<file path="config.mk">
export PLATFORM = ihp-sg13g2
export DESIGN_NAME = mantissa_normalizer_flat
export DESIGN_NICKNAME = d
export VERILOG_FILES = /design/src/rtl/mantissa_normalizer_pkg.sv /design/src/rtl/mantissa_normalizer_if.sv /design/src/rtl/mantissa_normalizer_nibble_zero_detect.sv /design/src/rtl/mantissa_normalizer.sv /design/src/flat_wrapper.sv
export SDC_FILE = /design/constraint.sdc
export NUM_CORES = 1
export LEC_CHECK = 0
export ABC_CLOCK_PERIOD_IN_PS = 1350
export BUFFER_PORTS_ARGS = -buffer_cell sg13g2_buf_2
export CAP_MARGIN = 20
export CELL_PAD_IN_SITES_DETAIL_PLACEMENT = 1
export CELL_PAD_IN_SITES_GLOBAL_PLACEMENT = 2
export CORE_MARGIN = 20
export CORE_UTILIZATION = 38
export CTS_CLUSTER_DIAMETER = 150
export DETAILED_ROUTE_END_ITERATION = 10
export GPL_TIMING_DRIVEN = 0
export PLACE_DENSITY_LB_ADDON = 0.1
export SLEW_MARGIN = 20
export SYNTH_ARGS = -nofsm -noshare
export SYNTH_HDL_FRONTEND = slang
export SYNTH_SLANG_ARGS = --single-unit
export TNS_END_PERCENT = 10
</file>
<file path="constraint.sdc">
create_clock -name clk -period 1.35 [get_ports clk]
set_input_delay 0.3375 -clock clk [delete_from_list [all_inputs] [get_ports clk]]
set_output_delay 0.3375 -clock clk [all_outputs]
set_load 0.02 [all_outputs]
</file>
<file path="src/rtl/mantissa_normalizer_pkg.sv">
// Shared FP datapath definitions: default mantissa/exponent widths and the
// normalizer FSM state type.
package fp_pkg;

  localparam int MW = 24;
  localparam int EW = 8;

  typedef enum logic [1:0] {
    IDLE = 2'd0,
    NORM = 2'd1,
    DONE = 2'd2
  } norm_state_t;

endpackage : fp_pkg

</file>
<file path="src/rtl/mantissa_normalizer_if.sv">
// Handshake bundle between the adder, the mantissa normalizer and the
// exponent-adjust stage. The master drives requests, the slave is the normalizer.
interface mantissa_normalizer_if
  import fp_pkg::*;
#(
  parameter int MW = fp_pkg::MW,
  parameter int EW = fp_pkg::EW
) ();

  logic          in_valid;
  logic          in_ready;
  logic [MW:0]   mant_in;
  logic          out_valid;
  logic          out_ready;
  logic [MW-1:0] mant_out;
  logic [EW-1:0] expminus;
  logic          exp_inc;
  logic          zero;

  modport master (
    output in_valid, mant_in, out_ready,
    input  in_ready, out_valid, mant_out, expminus, exp_inc, zero
  );

  modport slave (
    input  in_valid, mant_in, out_ready,
    output in_ready, out_valid, mant_out, expminus, exp_inc, zero
  );

endinterface : mantissa_normalizer_if

</file>
<file path="src/rtl/mantissa_normalizer_nibble_zero_detect.sv">
// 4-bit all-zero detector used to decide when a 4-position left shift is safe.
module nibble_zero_detect (
  input  logic [3:0] nibble_i,
  output logic       zero_o
);

  assign zero_o = ~|nibble_i;

endmodule : nibble_zero_detect

</file>
<file path="src/rtl/mantissa_normalizer.sv">
// Sequential post-add mantissa normalizer (IDLE -> NORM -> DONE).
// Define NORM_FAST_SHIFT_EN to allow 4-position left shifts when the top nibble is zero.
module mantissa_normalizer
  import fp_pkg::*;
#(
  parameter int MW = fp_pkg::MW,
  parameter int EW = fp_pkg::EW
) (
  input  logic                  clk,
  input  logic                  rst,
  mantissa_normalizer_if.slave  io
);

  // The left-shift count must fit in EW bits.
  if (MW - 1 >= (1 << EW)) begin : g_bad_ew
    $error("mantissa_normalizer: EW too small for MW-1 left shifts");
  end

  norm_state_t   state_q, state_d;
  logic [MW:0]   work_q, work_d;
  logic [EW-1:0] count_q, count_d;
  logic [MW-1:0] mant_out_q, mant_out_d;
  logic          exp_inc_q, exp_inc_d;
  logic          zero_q, zero_d;
  logic          out_valid_q, out_valid_d;
  logic          in_ready_q, in_ready_d;

`ifdef NORM_FAST_SHIFT_EN
  logic top_nibble_zero;

  if (MW < 5) begin : g_bad_mw
    $error("mantissa_normalizer: fast shift needs MW >= 5");
  end

  nibble_zero_detect u_top_nibble (
    .nibble_i (work_q[MW-1:MW-4]),
    .zero_o   (top_nibble_zero)
  );
`endif

  always_comb begin
    state_d     = state_q;
    work_d      = work_q;
    count_d     = count_q;
    mant_out_d  = mant_out_q;
    exp_inc_d   = exp_inc_q;
    zero_d      = zero_q;
    out_valid_d = out_valid_q;
    in_ready_d  = in_ready_q;

    case (state_q)
      IDLE: begin
        if (io.in_valid && in_ready_q) begin
          work_d     = io.mant_in;
          count_d    = '0;
          exp_inc_d  = 1'b0;
          zero_d     = 1'b0;
          in_ready_d = 1'b0;
          state_d    = NORM;
        end
      end

      NORM: begin
        if (work_q[MW]) begin
          // Adder carry: one right shift, LSB discarded without sticky.
          mant_out_d  = work_q[MW:1];
          exp_inc_d   = 1'b1;
          out_valid_d = 1'b1;
          state_d     = DONE;
        end else if (work_q == '0) begin
          mant_out_d  = '0;
          count_d     = '0;
          zero_d      = 1'b1;
          out_valid_d = 1'b1;
          state_d     = DONE;
        end else if (work_q[MW-1]) begin
          mant_out_d  = work_q[MW-1:0];
          out_valid_d = 1'b1;
          state_d     = DONE;
`ifdef NORM_FAST_SHIFT_EN
        end else if (top_nibble_zero) begin
          // Leading one sits at or below MW-5, so a 4-step shift cannot overshoot.
          work_d  = {work_q[MW-4:0], 4'b0000};
          count_d = count_q + EW'(4);
`endif
        end else begin
          work_d  = {work_q[MW-1:0], 1'b0};
          count_d = count_q + EW'(1);
        end
      end

      DONE: begin
        if (io.out_ready) begin
          out_valid_d = 1'b0;
          in_ready_d  = 1'b1;
          state_d     = IDLE;
        end
      end

      default: begin
        out_valid_d = 1'b0;
        in_ready_d  = 1'b1;
        state_d     = IDLE;
      end
    endcase
  end

  always_ff @(posedge clk) begin
    if (rst) begin
      state_q     <= IDLE;
      work_q      <= '0;
      count_q     <= '0;
      mant_out_q  <= '0;
      exp_inc_q   <= 1'b0;
      zero_q      <= 1'b0;
      out_valid_q <= 1'b0;
      in_ready_q  <= 1'b1;
    end else begin
      state_q     <= state_d;
      work_q      <= work_d;
      count_q     <= count_d;
      mant_out_q  <= mant_out_d;
      exp_inc_q   <= exp_inc_d;
      zero_q      <= zero_d;
      out_valid_q <= out_valid_d;
      in_ready_q  <= in_ready_d;
    end
  end

  assign io.in_ready  = in_ready_q;
  assign io.out_valid = out_valid_q;
  assign io.mant_out  = mant_out_q;
  assign io.expminus  = count_q;
  assign io.exp_inc   = exp_inc_q;
  assign io.zero      = zero_q;

endmodule : mantissa_normalizer
</file>
<file path="src/flat_wrapper.sv">
// flat-port wrapper written by rule: the top's interface ports become plain ports
module mantissa_normalizer_flat import fp_pkg::*;
#(
  parameter int MW = fp_pkg::MW,
  parameter int EW = fp_pkg::EW
)
  (clk, rst, io_in_valid, io_mant_in, io_out_ready, io_in_ready, io_out_valid, io_mant_out, io_expminus, io_exp_inc, io_zero);
  mantissa_normalizer_if #(.MW(MW), .EW(EW)) io_i ();
  input  logic clk;
  input  logic rst;
  input wire logic [$bits(io_i.in_valid)-1:0] io_in_valid;
  input wire logic [$bits(io_i.mant_in)-1:0] io_mant_in;
  input wire logic [$bits(io_i.out_ready)-1:0] io_out_ready;
  output wire logic [$bits(io_i.in_ready)-1:0] io_in_ready;
  output wire logic [$bits(io_i.out_valid)-1:0] io_out_valid;
  output wire logic [$bits(io_i.mant_out)-1:0] io_mant_out;
  output wire logic [$bits(io_i.expminus)-1:0] io_expminus;
  output wire logic [$bits(io_i.exp_inc)-1:0] io_exp_inc;
  output wire logic [$bits(io_i.zero)-1:0] io_zero;
  assign io_i.in_valid = io_in_valid;
  assign io_i.mant_in = io_mant_in;
  assign io_i.out_ready = io_out_ready;
  assign io_in_ready = io_i.in_ready;
  assign io_out_valid = io_i.out_valid;
  assign io_mant_out = io_i.mant_out;
  assign io_expminus = io_i.expminus;
  assign io_exp_inc = io_i.exp_inc;
  assign io_zero = io_i.zero;
  mantissa_normalizer #(.MW(MW), .EW(EW)) u_core (.clk(clk), .rst(rst), .io(io_i));
endmodule
</file>
==> flow_summary.yaml, run 1 <==
timing:
  clock_skew_ps: 3.92
  layout_min_cycle_time_ps: 1390
  hold_viol: 0
  hold_slack_ps: 180
  drv_fanout: 1
  worst_pin_slew_ps: 258
  fin_ws_ps: -42.9
  setup_viol: 20
  maxSlewViolCount: 0
  rsz0062_at_grt: "true"
  max-slew-margin-rel_pct: 89.7
  fmax_mhz: 718
  finalCritPeriodShare_pct: 103
drt:
  via_per_inst: 5.36
  drtIter0Drc: 88
  vias: 3185
  wire_per_inst_um: 26.4
  antenna_left: 0
  firstDrtPassIters: 4
  drc: 0
  drt_wl_total_mm: 15.7
  routed-wl-metal4_um: 280
  wl_metal2_mm: 8.14
  wl_metal3_mm: 7.25
setup_path:
  path_class: "flop to flop"
  cp-start-kind: "flop"
  crit_arrival_ps: 1600
  path_cells: "nor4_2, nand4_1, buf_1, o21ai_1, buf_2, buf_8, buf_16, buf_16, buf_1, nor2_2, nor3_2"
  worstPathMaxFanout: 5
  cp_slowest_cell: "dfrbpq_1"
  cp_data_required_time_ps: 1550
  cp-end-kind: "flop"
  critPathMaxStageDelay_ps: 230
  critPathTopFamily: "buffers and inverters"
  crit_buf_inv: 6
clock_network:
  clock-sinks: 63
  cts_tree: "built"
  path_clk_slew_ps: 30
  htreeDepth: 4
  clockBufferDepth: 2
  cts_buffers: 17
  clock-root-buffer: "buf_4"
  clk_latency_ps: 330
  postCtsHoldBufs: 0
synth:
  synth_xor_xnor_area_share_pct: 1.09
  syn_inst: 392
  syn_area_um2: 6650
  muxShareOfSynthArea_pct: 6.00
  synth.area.top_cells: "dfrbpq_1 46%, nor2b_1 6.4%, mux2_1 6.0%, nor3_2 5.6%, a21oi_1 4.6%"
  ys_seq_area_share_pct: 46.4
  synth_compound_area_share_pct: 10.8
  netlist-cell-type-count: 34
  yosysTopAreaCellShare_pct: 46.4
  syn-mean-instance-area_um2: 17.0
  synthSimpleGateAreaFrac_pct: 29.7
  ys_ff_latch: 63
  ys.flop_type: "dfrbpq_1"
  synth_area_leader_cell: "dfrbpq_1"
  synth_comb_area_leader: "simple AND/OR/NAND/NOR gates"
  yosys_warnings: 1
pwr:
  cellPowerDensity_nw_per_um2: 644
  irDropWorstVdd_mv: 3.15
  power.leakage_nw: 506
  total_power_w: 0.00572
run_status:
  outcome: "finished, violations left"
  violations: "max-fanout violations, negative setup slack"
placed_design:
  dp.cells: 546
  numPortBuffers: 64
  hpwl_mm: 12.0
  routabilityCongestion: 0.501
finish:
  final-instance-count-excl-fill: 594
  layout-drive-gt1-share_pct: 29.6
  antenna_cells: 0
  num-nets-final: 624
  fin_util_pct: 52.3
  area_growth_pct: 33.5
grt:
  grt_antenna_before_repair: 0
  first_global_vias: 3494
  grt_pass1_wl_mm: 23.8
  grt_overflow: 0
  grt_usage_pct: 7.40
  grt_max_degree: 17
worst_hold_path:
  min_path_type: "primary input to flop"
floorplanning:
  die_area_um2: 29700
  die_x_um: 172
  ios: 65
  core_region_area_um2: 17000
  die_h_um: 172
  start_util_pct: 39.2
  num_tap_cells: 0
  core.rowCount: 34
run:
  max-cap-violations: 0
## through the flow
step	setup TNS (ps)	area, um^2	setup slack [ps]
after global routing	-3940	8880	-176
final	-456	8880	-42.9
after detailed placement	-33030	7880	-926
after CTS	-631	8730	-88.7
after floorplan	0	7100	99.9
after global placement	-10230	7680	-247
## cell type report
class,instances,area (um^2)
clock inverter,1,5.44
multi-input combinational,294,3200
timing repair buffer,124,1330
tie,63,457
buffer,28,363
clock buffer,17,392
fill,1170,8090
sequential,63,3100
inverter,4,21.8
## state kept, by name (all words and copies together), names as in the netlist
register / flops
u_core.state_q: 2
u_core.io.expminus: 8
u_core.io.zero: 1
u_core.io.exp_inc: 1
u_core.io.in_ready: 1
u_core.work_q: 25
u_core.io.mant_out: 24
u_core.io.out_valid: 1
## where the power goes
group	switching [W]	internal [W]
registers	0.000145	0.00280
clock network	0.000561	0.000894
logic	0.000602	0.000715
total	0.00131	0.00441
## worst reg2reg max path: stages, from the launching register on
cell      delay, ps
dfrbpq_1        230
nor4_2          160
nand4_1         170
buf_1           110
o21ai_1          90
buf_2           120
buf_8            80
buf_16           70
buf_16           70
buf_1            70
nor2_2           30
nor3_2           70
## cells in the final DEF, fill, tap and decap left out
master,netlist,final
tiehi,1,63
nand3_1,2,2
nand3b_1,2,2
a21oi_1,34,34
dfrbpq_2,0,9
inv_1,4,5
nor4_1,3,1
or2_1,3,3
nor3_2,23,24
buf_1,21,56
buf_16,2,6
a221oi_1,2,2
xor2_1,2,2
buf_4,1,8
nand2b_1,7,7
nor2_1,39,38
nor2b_1,47,45
a21oi_2,1,1
dfrbpq_1,63,54
o21ai_1,5,5
mux2_1,22,22
nand4_1,4,4
buf_8,4,27
or4_1,2,2
xnor2_1,3,3
nor3_1,6,5
a22oi_1,26,26
nor4_2,3,5
a21o_1,3,3
or3_1,1,1
nor2b_2,1,3
nand2_1,7,7
and2_1,26,26
buf_2,2,72
nor2_2,20,21
## synth_stat cells, types with 5 or more instances
master     n
a21oi_1   34
a22oi_1   26
and2_1    26
buf_1     21
dfrbpq_1  63
mux2_1    22
nand2_1    7
nand2b_1   7
nor2_1    39
nor2_2    20
nor2b_1   47
nor3_1     6
nor3_2    23
o21ai_1    5
## timing repair
action | in CTS | in global routing
gates cloned | 0 | 0
gates resized for setup | 52 | 17
setup endpoints to repair | 57 | 54
setup buffers | 25 | 11
pin swaps | 26 | 11
## routing by layer
layer | global-route usage [%] | up-vias | part of all wire (%)
Metal2 | 17.4 | 1416 | 52
Metal4 | 0.233 | 0 | 1.8
Metal5 | 0 | - | 0
Metal3 | 12.5 | 28 | 46
Metal1 | - | 1741 | -
## worst paths after layout
kind                                  start                                 end  slack (ps)  depth (start not counted)
max reg2reg   u_core.work_q[2]$_SDFFE_PP0P_  u_core.io.mant_out[5]$_SDFFE_PP0P_         -40                         11
max           u_core.work_q[2]$_SDFFE_PP0P_  u_core.io.mant_out[5]$_SDFFE_PP0P_         -40                         11
min                          io_mant_in[24]      u_core.work_q[24]$_SDFFE_PP0P_         180                          3
min reg2reg  u_core.io.exp_inc$_SDFFE_PP0P_      u_core.io.exp_inc$_SDFFE_PP0P_         290                          2
## cell families (layout without fill, tap and decap cells)
family | count (synthesis) | count (layout)
AOI/OAI and AO/OA | 71 | 71
and+or+nand+nor | 196 | 196
muxes | 22 | 22
other | 1 | 63
DFF | 63 | 63
buffers and inverters | 34 | 174
xor gates and xnor gates | 5 | 5
Power figures use the tool's default switching activity.
==> run 2: changes to the inputs <==
==> constraint.sdc (replaced) <==
create_clock -name clk -period 1.35 [get_ports clk]
set_input_delay 0.0675 -clock clk [delete_from_list [all_inputs] [get_ports clk]]
set_output_delay 0.0675 -clock clk [all_outputs]
set_load 0.02 [all_outputs]
==> flow_summary.yaml, run 2 (synthesized netlist as in run 1, its figures left out) <==
clock_network:
  cts_buffers: 17
  clk_latency_ps: 330
  htreeDepth: 4
  clock-root-buffer: "buf_4"
  cts_tree: "built"
  path_clk_slew_ps: 30
  clock-sinks: 63
  clockBufferDepth: 2
finish:
  top_register: "u_core.work_q"
  fillCellCount: 1172
  final_common_cell: "buf_2"
  antenna_cells: 0
  area_growth_pct: 34.2
  num-nets-final: 629
  layout-drive-gt1-share_pct: 29.9
  largest_register_ffs: 25
  final_cell_mix: "72 x buf_2, 63 x tiehi, 58 x buf_1"
  post-route-cell-area_um2: 8920
pwr:
  p_sw_w: 0.00131
  internal_power_w: 0.00441
  seqPwrFrac_pct: 51.5
  combinationalPowerShare_pct: 23.0
  cellPowerDensity_nw_per_um2: 641
  power_frac_clock_pct: 25.5
  power.leakage_nw: 502
  swShare_pct: 22.9
  irDropWorstVdd_mv: 12.6
floorplanning:
  ios: 65
  die_x_um: 172
  die_area_um2: 29700
  core.rowCount: 34
  core_region_area_um2: 17000
  die_h_um: 172
  num_tap_cells: 0
  start_util_pct: 39.2
setup_path:
  r2r_slack_ps: -30
  path_class: "flop to flop"
  cp_data_required_time_ps: 1550
  cp-start-kind: "flop"
  worstPathMaxFanout: 8
  crit_arrival_ps: 1580
  cp-end-kind: "flop"
  r2r-end: "u_core.io.mant_out[9]$_SDFFE_PP0P_"
  r2r_cells: 11
  timing.rr.start: "u_core.work_q[2]$_SDFFE_PP0P_"
drt:
  drtIter0Drc: 112
  drc: 0
  firstDrtPassIters: 4
  drt_wl_total_mm: 15.7
  antenna_left: 0
  vias: 3200
  wire_per_inst_um: 26.3
  via_per_inst: 5.34
grt:
  grt_usage_pct: 7.42
  first_global_vias: 3501
  grt_max_degree: 17
  grt_overflow: 0
  grt_pass1_wl_mm: 23.9
  grt_antenna_before_repair: 0
timing:
  clock_skew_ps: 4.99
  layout_min_cycle_time_ps: 1380
  setup_viol: 18
  hold_viol: 0
  drv_fanout: 1
  worst_pin_slew_ps: 257
  fin_ws_ps: -27.8
  finalCritPeriodShare_pct: 102
  fmax_mhz: 726
  max-slew-margin-rel_pct: 89.7
  tns_ps: -164
  maxSlewViolCount: 0
  rsz0062_at_grt: "true"
  hold_slack_ps: 36.1
worst_hold_path:
  hold_depth: 4
  min_to: "u_core.work_q[23]$_SDFFE_PP0P_"
  hp-start: "io_mant_in[23]"
  min_path_type: "primary input to flop"
placed_design:
  routabilityCongestion: 0.501
  place_area_um2: 7880
  hpwl_mm: 12.0
  numPortBuffers: 64
run:
  max-cap-violations: 0
run_status:
  violations: "max-fanout violations, negative setup slack"
  outcome: "finished, violations left"
[run 2: layout make-up]
type | instances | area, um^2 | share of cell area, %
clock buffers | 17 | 392 | 4.39
repair buffers | 129 | 1370 | 15.4
clock inverters | 1 | 5.44 | 0.0610
plain buffers | 28 | 363 | 4.07
flip-flops and latches | 63 | 3110 | 34.8
tie cells | 63 | 457 | 5.12
multi-input cells | 294 | 3200 | 35.9
inverters | 4 | 21.8 | 0.244
[run 2: repair_timing]
action	in CTS	in global routing
pin swaps	26	13
setup buffers	25	13
setup endpoints to repair	57	54
hold buffers	3	0
endpoints found under the hold margin	3	0
gates resized for setup	52	19
[run 2: per-stage QoR]
step           power (W)  utilization, %  instances  setup slack, ps
4_1_cts          0.00570            51.8        589            -88.7
5_1_grt          0.00597            52.6        599             -165
3_5_place_dp     0.00407            46.5        546             -926
2_1_floorplan    0.00371               -        454              130
6_report         0.00572            52.6        599            -27.8
3_3_place_gp     0.00400            45.3        518             -247
[run 2: power groups by stage]
stage          registers (W)  logic, W  clock network, W
6_report             0.00295   0.00131           0.00146
5_1_grt              0.00297   0.00143           0.00157
4_1_cts              0.00295   0.00127           0.00149
3_5_place_dp         0.00296   0.00110                 0
3_3_place_gp         0.00296   0.00105                 0
2_1_floorplan        0.00295  0.000758                 0
[run 2: worst max-delay path by stage]
stage,startpoint,slack [ps],end
after floorplan,u_core.work_q[22]$_SDFFE_PP0P_,130,u_core.io.mant_out[12]$_SDFFE_PP0P_
after global placement,u_core.work_q[22]$_SDFFE_PP0P_,-250,u_core.io.mant_out[8]$_SDFFE_PP0P_
after detailed placement,u_core.state_q[0]$_SDFFE_PP0P_,-930,u_core.io.mant_out[21]$_SDFFE_PP0P_
after CTS,u_core.state_q[0]$_SDFFE_PP0P_,-90,u_core.work_q[23]$_SDFFE_PP0P_
after global routing,u_core.state_q[0]$_SDFFE_PP0P_,-160,u_core.io.mant_out[9]$_SDFFE_PP0P_
final,u_core.work_q[2]$_SDFFE_PP0P_,-30,u_core.io.mant_out[9]$_SDFFE_PP0P_
[run 2: routing by layer]
metal   vias up  track usage, %  wire, um
Metal1     1751               -         -
Metal2     1418            17.6      8190
Metal3       29            12.4      7250
Metal4        2           0.233       279
Metal5        -               0         7
[run 2: worst max-delay path, cell delays in order (launching register included)]
cell and delay, ps:
dfrbpq_1 230, nor4_2 160, nand4_1 150, buf_1 100, o21ai_1 90, buf_2 120, buf_8 80, buf_16 70
buf_16 70, buf_16 70, nor2_2 30, nor3_2 80
==> run 3: changes to the inputs <==
--- a/config.mk
+++ b/config.mk
@@ -5,13 +5,14 @@
 export SDC_FILE = /design/constraint.sdc
 export NUM_CORES = 1
 export LEC_CHECK = 0
+export ABC_AREA = 1
 export ABC_CLOCK_PERIOD_IN_PS = 1350
 export BUFFER_PORTS_ARGS = -buffer_cell sg13g2_buf_2
 export CAP_MARGIN = 20
 export CELL_PAD_IN_SITES_DETAIL_PLACEMENT = 1
 export CELL_PAD_IN_SITES_GLOBAL_PLACEMENT = 2
 export CORE_MARGIN = 20
-export CORE_UTILIZATION = 38
+export CORE_UTILIZATION = 36
 export CTS_CLUSTER_DIAMETER = 150
 export DETAILED_ROUTE_END_ITERATION = 10
 export GPL_TIMING_DRIVEN = 0
==> flow_summary.yaml, run 3 <==
synth:
  ys.flop_type: "dfrbpq_1"
  netlist-cell-type-count: 24
  ys_ff_latch: 63
  synth_common_cells: "79 x a21oi_1, 77 x nor2_1, 63 x dfrbpq_1"
  yosysTopAreaCellShare_pct: 52.2
  yosysMostFrequentCell: "a21oi_1"
  synth.area.top_cells: "dfrbpq_1 52%, a21oi_1 12%, nor2_1 9.5%, o21ai_1 4.5%, a22oi_1 4.2%"
  yosys_warnings: 1
  syn_area_um2: 5910
  syn-mean-instance-area_um2: 15.1
  syn_inst: 390
  synth_area_leader_cell: "dfrbpq_1"
  ys_seq_area_share_pct: 52.2
finish:
  area_growth_pct: 49.3
  final_cell_mix: "76 x buf_2, 64 x buf_1, 63 x tiehi"
  num-nets-final: 658
  antenna_cells: 0
  fin_util_pct: 55.4
  largest_register_ffs: 25
  layout-drive-gt1-share_pct: 31.4
  fillCellCount: 1107
  final-instance-count-excl-fill: 628
  final_common_cell: "buf_2"
  post-route-cell-area_um2: 8820
  top_register: "u_core.work_q"
setup_path:
  cp_data_required_time_ps: 1560
  r2r_slack_ps: 20
  path_class: "flop to flop"
  crit_arrival_ps: 1540
  cp-end-kind: "flop"
  cp-start-kind: "flop"
  worstPathMaxFanout: 8
drt:
  antenna_left: 0
  via_per_inst: 5.47
  drtIter0Drc: 133
  drc: 0
  wire_per_inst_um: 26.4
  drt_wl_total_mm: 16.6
  highest_layer: "Metal4"
  routed-wl-metal4_um: 311
  wl_metal2_mm: 9.96
  firstDrtPassIters: 4
  vias: 3437
  wl_metal3_mm: 6.29
grt:
  grt_overflow: 0
  grt_usage_pct: 7.92
  grt_max_degree: 17
  first_global_vias: 3528
  grt_pass1_wl_mm: 24.7
  grt_antenna_before_repair: 0
floorplanning:
  core.rowCount: 33
  die_x_um: 168
  start_util_pct: 37.1
  core_region_area_um2: 15900
  num_tap_cells: 0
  die_h_um: 168
  ios: 65
  die_area_um2: 28300
timing:
  fmax_mhz: 754
  fin_ws_ps: 24.0
  setup_viol: 0
  clock_skew_ps: 4.21
  max-slew-margin-rel_pct: 91.4
  hold_viol: 0
  maxSlewViolCount: 0
  finalCritPeriodShare_pct: 98.2
  rsz0062_at_grt: "true"
  layout_min_cycle_time_ps: 1330
  drv_fanout: 1
  worst_pin_slew_ps: 217
placed_design:
  place_ws_ps: -399
  numPortBuffers: 63
  dp.cells: 541
  hpwl_mm: 11.9
  routabilityCongestion: 0.502
  place_area_um2: 7120
clock_network:
  cts_tree: "built"
  clk_latency_ps: 330
  path_clk_slew_ps: 30
  clock-sinks: 63
  clock-root-buffer: "buf_4"
  cts_buffers: 17
  htreeDepth: 4
  clockBufferDepth: 2
pwr:
  cellPowerDensity_nw_per_um2: 674
  power.leakage_nw: 443
  irDropWorstVdd_mv: 8.60
run_status:
  violations: "max-fanout violations"
  outcome: "finished, violations left"
run:
  max-cap-violations: 0
worst_hold_path:
  min_path_type: "primary input to flop"
==> run 3: cell count changes after synthesis, sizes merged, moves of 4 or more <==
cell    change
buf         -5
nand2b      -6
inv        +20
nor2       +22
nor3       -23
and2       -26
o21ai      +24
a21oi      +44
nand4       -4
nand2      +23
nor2b      -31
mux2       -22
==> run 3: critical path, cell delays in order, from the launching register on <==
cell and delay (ps):
dfrbpq_2 200, inv_4 30, nor2_2 80, inv_2 60
buf_8 90, o21ai_1 120, buf_4 150, inv_8 30
nand2_2 50, inv_4 60, buf_8 90, buf_16 70
o21ai_1 110, a21oi_1 50
==> run 3: cell type report <==
cell class	instances	area (um^2)	area share [%]
plain buffers	24	323	3.66
clock buffers	17	392	4.44
clock inverters	1	5.44	0.0617
inverters	24	160	1.81
multi-input cells	277	2630	29.8
flip-flops and latches	63	3120	35.4
tie cells	63	457	5.18
repair buffers	159	1730	19.7
==> run 3: routing by layer <==
layer | vias up | track usage (%)
Metal5 | - | 0
Metal3 | 58 | 10.7
Metal4 | 0 | 0
Metal1 | 1795 | -
Metal2 | 1584 | 22.4
==> run 3: through the flow <==
step                      hold slack (ps)  total power, W  TNS [ps]
after floorplan                       186         0.00362         0
after global placement                268         0.00395      -758
after detailed placement              283         0.00402    -13030
after CTS                            4.77         0.00576      -286
after global routing                 9.81         0.00621      -911
final                                24.7         0.00595         0
==> run 3: what timing repair did <==
item,4_1_cts,5_1_grt
gates resized for setup,64,60
setup endpoints to repair,50,50
pin swaps,21,20
setup buffers,28,19
hold endpoints to repair,26,0
hold buffers,27,0
==> run 3: final timing paths <==
path,from,to,cells past startpoint
min,io_mant_in[23],u_core.work_q[23]$_SDFFE_PP0P_,5
max reg2reg,u_core.state_q[0]$_SDFFE_PP0P_,u_core.work_q[15]$_SDFFE_PP0P_,13
min reg2reg,u_core.io.exp_inc$_SDFFE_PP0P_,u_core.io.exp_inc$_SDFFE_PP0P_,2
max,u_core.state_q[0]$_SDFFE_PP0P_,u_core.work_q[15]$_SDFFE_PP0P_,13
==> run 3: power by group <==
part	internal (W)	total (W)	switching (W)
registers	0.00284	0.00297	0.000129
logic	0.000690	0.00153	0.000837
clock network	0.000894	0.00145	0.000557
total	0.00442	0.00595	0.00152
==> run 3: logic make-up after synthesis <==
family          after synthesis  share of synthesized area (%)
compound gates              131                           20.8
buf+inv                      49                           7.10
flops                        63                           52.2
other cells                   1                          0.123
simple gates                146                           19.7
